`config.mk`:
```
export PLATFORM = ihp-sg13g2
export DESIGN_NAME = uart_tx_arbiter_flat
export DESIGN_NICKNAME = d
export VERILOG_FILES = /design/src/rtl/uart_tx_arbiter_if.sv /design/src/rtl/uart_tx_arbiter.sv /design/src/flat_wrapper.sv
export SDC_FILE = /design/constraint.sdc
export NUM_CORES = 1
export LEC_CHECK = 0
export ABC_CLOCK_PERIOD_IN_PS = 1350
export BUFFER_PORTS_ARGS = -buffer_cell sg13g2_buf_4
export CAP_MARGIN = 40
export CORE_ASPECT_RATIO = 0.5
export CORE_MARGIN = 20
export CORE_UTILIZATION = 35
export CTS_CLUSTER_SIZE = 6
export DETAILED_ROUTE_END_ITERATION = 7
export GPL_ROUTABILITY_DRIVEN = 0
export SETUP_SLACK_MARGIN = 0.02
export SKIP_CTS_REPAIR_TIMING = 1
export SLEW_MARGIN = 20
export SYNTH_ARGS = -nofsm -noshare
export SYNTH_HDL_FRONTEND = slang
export SYNTH_SLANG_ARGS = --single-unit
```
`constraint.sdc`:
```
create_clock -name clk -period 1.35 [get_ports clk]
set_input_delay 0.3375 -clock clk [delete_from_list [all_inputs] [get_ports clk]]
set_output_delay 0.3375 -clock clk [all_outputs]
set_load 0.05 [all_outputs]
```
`src/rtl/uart_tx_arbiter_if.sv`:
```
// Handshake bundle between the two byte sources, the arbiter and the UART transmitter.
// The slave modport is the arbiter's view; master is the surrounding logic's view.
interface uart_tx_arbiter_if #(
    parameter int unsigned DEPTH = 4
);
    localparam int unsigned CW = $clog2(DEPTH) + 1;

    logic [7:0]    req0_data;
    logic          req0_valid;
    logic          req0_ready;
    logic [7:0]    req1_data;
    logic          req1_valid;
    logic          req1_ready;
    logic [7:0]    tx_data;
    logic          tx_valid;
    logic          tx_ready;
    logic [1:0]    grant;
    logic [CW-1:0] count0;
    logic [CW-1:0] count1;

    modport slave (
        input  req0_data, req0_valid, req1_data, req1_valid, tx_ready,
        output req0_ready, req1_ready, tx_data, tx_valid, grant, count0, count1
    );

    modport master (
        output req0_data, req0_valid, req1_data, req1_valid, tx_ready,
        input  req0_ready, req1_ready, tx_data, tx_valid, grant, count0, count1
    );
endinterface

```
`src/rtl/uart_tx_arbiter.sv`:
```
// Two per-requester byte FIFOs drained round-robin into the single UART transmitter.
// One byte at a time is held in a registered output stage until the UART accepts it.
module uart_tx_arbiter #(
    parameter int unsigned DEPTH = 4
) (
    input logic              clk,
    input logic              cpu_rst_n,
    uart_tx_arbiter_if.slave bus
);
    localparam int unsigned PW = $clog2(DEPTH);
    localparam int unsigned CW = PW + 1;

    typedef enum logic {StIdle, StPresent} state_e;

    state_e        state_q;
    logic [7:0]    tx_data_q;
    logic          tx_valid_q;
    logic [1:0]    grant_q;
    logic          last_grant_q;

    logic [7:0]    mem0_q [DEPTH];
    logic [7:0]    mem1_q [DEPTH];
    logic [PW-1:0] wr0_q, rd0_q, wr1_q, rd1_q;
    logic [CW-1:0] cnt0_q, cnt1_q;

    logic ready0, ready1, push0, push1;
    logic ne0, ne1, pick1, pop0, pop1;

    always_comb begin
        ready0 = cnt0_q < CW'(DEPTH);
        ready1 = cnt1_q < CW'(DEPTH);
        push0  = bus.req0_valid && ready0;
        push1  = bus.req1_valid && ready1;
        ne0    = cnt0_q != '0;
        ne1    = cnt1_q != '0;
        // Requester 1 wins when it is alone, or when both wait and 0 was served last.
        pick1  = ne1 && (!ne0 || !last_grant_q);
        pop0   = (state_q == StIdle) && ne0 && !pick1;
        pop1   = (state_q == StIdle) && pick1;
    end

    always_ff @(posedge clk or negedge cpu_rst_n) begin
        if (!cpu_rst_n) begin
            wr0_q  <= '0;
            rd0_q  <= '0;
            cnt0_q <= '0;
            wr1_q  <= '0;
            rd1_q  <= '0;
            cnt1_q <= '0;
        end else begin
            if (push0) wr0_q <= wr0_q + PW'(1);
            if (pop0)  rd0_q <= rd0_q + PW'(1);
            if (push1) wr1_q <= wr1_q + PW'(1);
            if (pop1)  rd1_q <= rd1_q + PW'(1);
            cnt0_q <= cnt0_q + CW'(push0) - CW'(pop0);
            cnt1_q <= cnt1_q + CW'(push1) - CW'(pop1);
        end
    end

    // Storage needs no reset: occupancy is governed by the reset counters and pointers.
    always_ff @(posedge clk) begin
        if (push0) mem0_q[wr0_q] <= bus.req0_data;
        if (push1) mem1_q[wr1_q] <= bus.req1_data;
    end

    always_ff @(posedge clk or negedge cpu_rst_n) begin
        if (!cpu_rst_n) begin
            state_q      <= StIdle;
            tx_data_q    <= 8'h00;
            tx_valid_q   <= 1'b0;
            grant_q      <= 2'b00;
            last_grant_q <= 1'b1;
        end else begin
            case (state_q)
                StIdle: begin
                    if (pop0 || pop1) begin
                        tx_data_q  <= pop1 ? mem1_q[rd1_q] : mem0_q[rd0_q];
                        grant_q    <= pop1 ? 2'b10 : 2'b01;
                        tx_valid_q <= 1'b1;
                        state_q    <= StPresent;
                    end
                end
                StPresent: begin
                    if (bus.tx_ready) begin
                        last_grant_q <= grant_q[1];
                        tx_valid_q   <= 1'b0;
                        grant_q      <= 2'b00;
                        state_q      <= StIdle;
                    end
                end
                default: state_q <= StIdle;
            endcase
        end
    end

    assign bus.req0_ready = ready0;
    assign bus.req1_ready = ready1;
    assign bus.tx_data    = tx_data_q;
    assign bus.tx_valid   = tx_valid_q;
    assign bus.grant      = grant_q;
    assign bus.count0     = cnt0_q;
    assign bus.count1     = cnt1_q;
endmodule

```
`src/flat_wrapper.sv`:
```
// flat-port wrapper written by rule: the top's interface ports become plain ports
module uart_tx_arbiter_flat 
#(
    parameter int unsigned DEPTH = 4
)
  (clk, cpu_rst_n, bus_req0_data, bus_req0_valid, bus_req1_data, bus_req1_valid, bus_tx_ready, bus_req0_ready, bus_req1_ready, bus_tx_data, bus_tx_valid, bus_grant, bus_count0, bus_count1);
  uart_tx_arbiter_if #(.DEPTH(DEPTH)) bus_i ();
  input logic clk;
  input logic cpu_rst_n;
  input wire logic [$bits(bus_i.req0_data)-1:0] bus_req0_data;
  input wire logic [$bits(bus_i.req0_valid)-1:0] bus_req0_valid;
  input wire logic [$bits(bus_i.req1_data)-1:0] bus_req1_data;
  input wire logic [$bits(bus_i.req1_valid)-1:0] bus_req1_valid;
  input wire logic [$bits(bus_i.tx_ready)-1:0] bus_tx_ready;
  output wire logic [$bits(bus_i.req0_ready)-1:0] bus_req0_ready;
  output wire logic [$bits(bus_i.req1_ready)-1:0] bus_req1_ready;
  output wire logic [$bits(bus_i.tx_data)-1:0] bus_tx_data;
  output wire logic [$bits(bus_i.tx_valid)-1:0] bus_tx_valid;
  output wire logic [$bits(bus_i.grant)-1:0] bus_grant;
  output wire logic [$bits(bus_i.count0)-1:0] bus_count0;
  output wire logic [$bits(bus_i.count1)-1:0] bus_count1;
  assign bus_i.req0_data = bus_req0_data;
  assign bus_i.req0_valid = bus_req0_valid;
  assign bus_i.req1_data = bus_req1_data;
  assign bus_i.req1_valid = bus_req1_valid;
  assign bus_i.tx_ready = bus_tx_ready;
  assign bus_req0_ready = bus_i.req0_ready;
  assign bus_req1_ready = bus_i.req1_ready;
  assign bus_tx_data = bus_i.tx_data;
  assign bus_tx_valid = bus_i.tx_valid;
  assign bus_grant = bus_i.grant;
  assign bus_count0 = bus_i.count0;
  assign bus_count1 = bus_i.count1;
  uart_tx_arbiter #(.DEPTH(DEPTH)) u_core (.clk(clk), .cpu_rst_n(cpu_rst_n), .bus(bus_i));
endmodule
```
==> metrics.csv <==
stage,metric,value,unit
power,power_density,1213,nW/um^2
global_routing,antenna_found_initial,0,
global_routing,grt_overflow_total,0,
critical_path,worst_ep_arrival_time,1380,ps
yosys,ys_seq_elements,91,
routing,dr_wl_metal3,4999,um
routing,drt-metal2-wl,6188,um
global_routing,globalRouteTotalUtil,4.516,%
floorplan,die_x,247.2,um
final_layout,mostFrequentLayoutCell,dfrbpq_1,
critical_path,slowest_stage,dfrbpq_2,
critical_path,r2r_slack,140,ps
routing,viasPerCell,5.467,
final_layout,fin_nets,441,
final_layout,most-common-layout-cells,"dfrbpq_1, mux2_1, tiehi",
sta,worst_pin_slew,237.6,ps
final_layout,drive_above_1_share,19.63,%
sta,timing.fmax,0.8246,GHz
clocking,cts_tree,done,
hold_path,hold-path-cell-count,2,
yosys,ys_warn_count,1,
critical_path,cp-end-kind,flip-flop,
critical_path,r2r_start,u_core.bus.count0[0],
final_layout,nFillCells,1126,
clocking,cts_sinks,91,
sta,finalCritPeriodShare,89.83,%
final_layout,instances_no_fill,433,
routing,metal4WireLength,31,um
critical_path,critPathKind,reg -> reg,
floorplan,die_h,143.6,um
hold_path,hold_end,u_core.state_q,
sta,hold_viol_final,0,
clocking,root_buffer,buf_8,
critical_path,cp_top_family,multiplexers,
sta,slew_headroom,90.52,%
yosys,syn_area,7513,um^2
run_status,status,"finished, violations left",
floorplan,die-area,35500,um^2
critical_path,cp_cell_sequence,or3_1 -> a221oi_1 -> buf_2 -> buf_2 -> mux2_2 -> mux2_1,
hold_path,hp-start,bus_tx_ready,
sta,rsz0062_at_grt,no,
critical_path,critPathMaxStageDelay,210,ps
clocking,clk_pin_slew_worst_paths,30,ps
yosys,synth_seq_area_share,59.33,%
sta,drv_slew,0,
power,ir_drop,9.593,mV
critical_path,r2r_end,u_core.bus.tx_data[0],
floorplan,coreArea,20330,um^2
clocking,cts-buffers-inserted,17,
sta,clock_skew,10.94,ps
yosys,synthFlopType,dfrbpq_1,
yosys,avgSynthCellArea,26.55,um^2
run_status,violations,max-fanout violations,
yosys,netlist-cell-type-count,30,
final_layout,seqCellArea,4463,um^2
final_layout,final_util,47.00,%
place,io_buffers,39,
floorplan,initial_utilization,36.95,%
routing,wirelength,11220,um
sta,finalSetupViolCount,0,
final_layout,stdcell_area,9556,um^2
sta,period_needed,1213,ps
final_layout,synthToLayoutAreaGrowth,27.19,%
place,dpl.hpwl,8445,um
routing,via_count,2367,
yosys,syn_inst,283,
place,placedCellCount,400,
clocking,cts_buffer_depth,2,
floorplan,nWellTaps,0,
sta,drv_fanout,1,
global_routing,grt_pass1_wl,17780,um
global_routing,grt_start_max_net_pins,17,
routing,first_iter_violations,111,
hold_path,hold_class,in -> reg,
routing,firstDrtPassIters,4,
critical_path,cp.required,1520,ps
power,power.leakage,749.7,nW
critical_path,critPathMaxFanout,8,
final_layout,num_antenna_cells,0,
routing,drcViolationCount,0,
final_layout,multi_input_area,2874,um^2
run,maxCapViolations,0,
critical_path,rr_worst_depth,6,
critical_path,critPathMostFrequentCell,buf_2,
sta,setup-tns-final,0,ps
place,place_area,8695,um^2
routing,ant_nets,0,
critical_path,start_kind,flip-flop,
floorplan,num_io_pins,40,
global_routing,grt_pass1_vias,2676,
routing,post_drt_wl_per_cell,25.91,um
clocking,clock_latency,300,ps
floorplan,placementRows,26,
clocking,htreeDepth,4,
critical_path,path_buf_inv,2,
[synth_stat cells (3+ instances only)]
cell | instances | share of area (%)
dfrbpq_1 | 91 | 59
mux2_1 | 77 | 19
mux4_1 | 16 | 8.1
xnor2_1 | 10 | 1.9
buf_1 | 9 | 0.87
nand2_1 | 9 | 0.87
nor2_1 | 8 | 0.77
a21oi_1 | 7 | 0.85
inv_1 | 7 | 0.51
o21ai_1 | 7 | 0.85
mux2_2 | 5 | 1.3
and2_1 | 4 | 0.48
nand2b_1 | 4 | 0.48
nor2b_1 | 4 | 0.48
nor2_2 | 3 | 0.43
[how the worst max path moves through the flow]
stage / start / end / cells after the start
6_report: u_core.bus.count0[0] / u_core.bus.tx_data[0] / 6
5_1_grt: u_core.bus.count0[0] / u_core.bus.tx_data[0] / 6
4_1_cts: u_core.bus.count0[0] / u_core.bus.tx_data[0] / 5
3_5_place_dp: bus_req1_valid / u_core.mem1_q[2][2] / 6
3_3_place_gp: bus_req1_valid / u_core.mem1_q[2][0] / 6
2_1_floorplan: u_core.bus.count1[2] / u_core.bus.tx_data[3] / 6
[cell type report]
class	instances	share of cell area (%)
Timing Repair Buffer	67	9.056
Inverter	7	0.4177
Clock buffer	27	8.601
Clock inverter	5	0.2848
Sequential cell	91	46.71
Multi-Input combinational cell	172	30.07
Tie cell	64	4.860
[sequential cells by signal, summed over array words and instances (netlist names)]
name and count:
u_core.bus.count0 3, u_core.bus.count1 3, u_core.bus.grant 2, u_core.bus.tx_data 8, u_core.bus.tx_valid 1, u_core.last_grant_q 1, u_core.mem0_q 32, u_core.mem1_q 32
u_core.rd0_q 2, u_core.rd1_q 2, u_core.state_q 1, u_core.wr0_q 2, u_core.wr1_q 2
[cells by family after synthesis]
family | after synthesis | share of synthesized area (%)
XOR/XNOR | 12 | 2.318
AO/OA/AOI/OAI | 20 | 2.704
multiplexers | 98 | 28.04
other | 1 | 0.09660
buffers and inverters | 19 | 2.367
AND/OR/NAND/NOR | 42 | 5.144
flip-flops | 91 | 59.33
[power by group]
part,total (mW),internal (mW),switching [mW]
Sequential,5.96,5.40,0.558
Clock,2.70,1.87,0.838
Combinational,2.93,1.77,1.17
[per-layer routing]
layer	vias to the layer above	global-route usage [%]	part of all wire (%)
Metal1	1332	-	-
Metal2	1030	11.11	55
Metal3	5	7.440	45
Metal4	0	0	0.28
Metal5	-	0	0
[metrics by stage]
stage | setup WS, ps | power [mW] | hold WS [ps]
floorplan | 25.96 | 8.104 | 275.0
finish | 137.3 | 11.59 | 212.6
CTS | 71.55 | 11.71 | 198.3
global placement | 93.92 | 8.942 | 294.1
global route | 53.67 | 12.10 | 203.0
detailed placement | 82.02 | 8.969 | 297.9
Power figures use the tool's default switching activity.
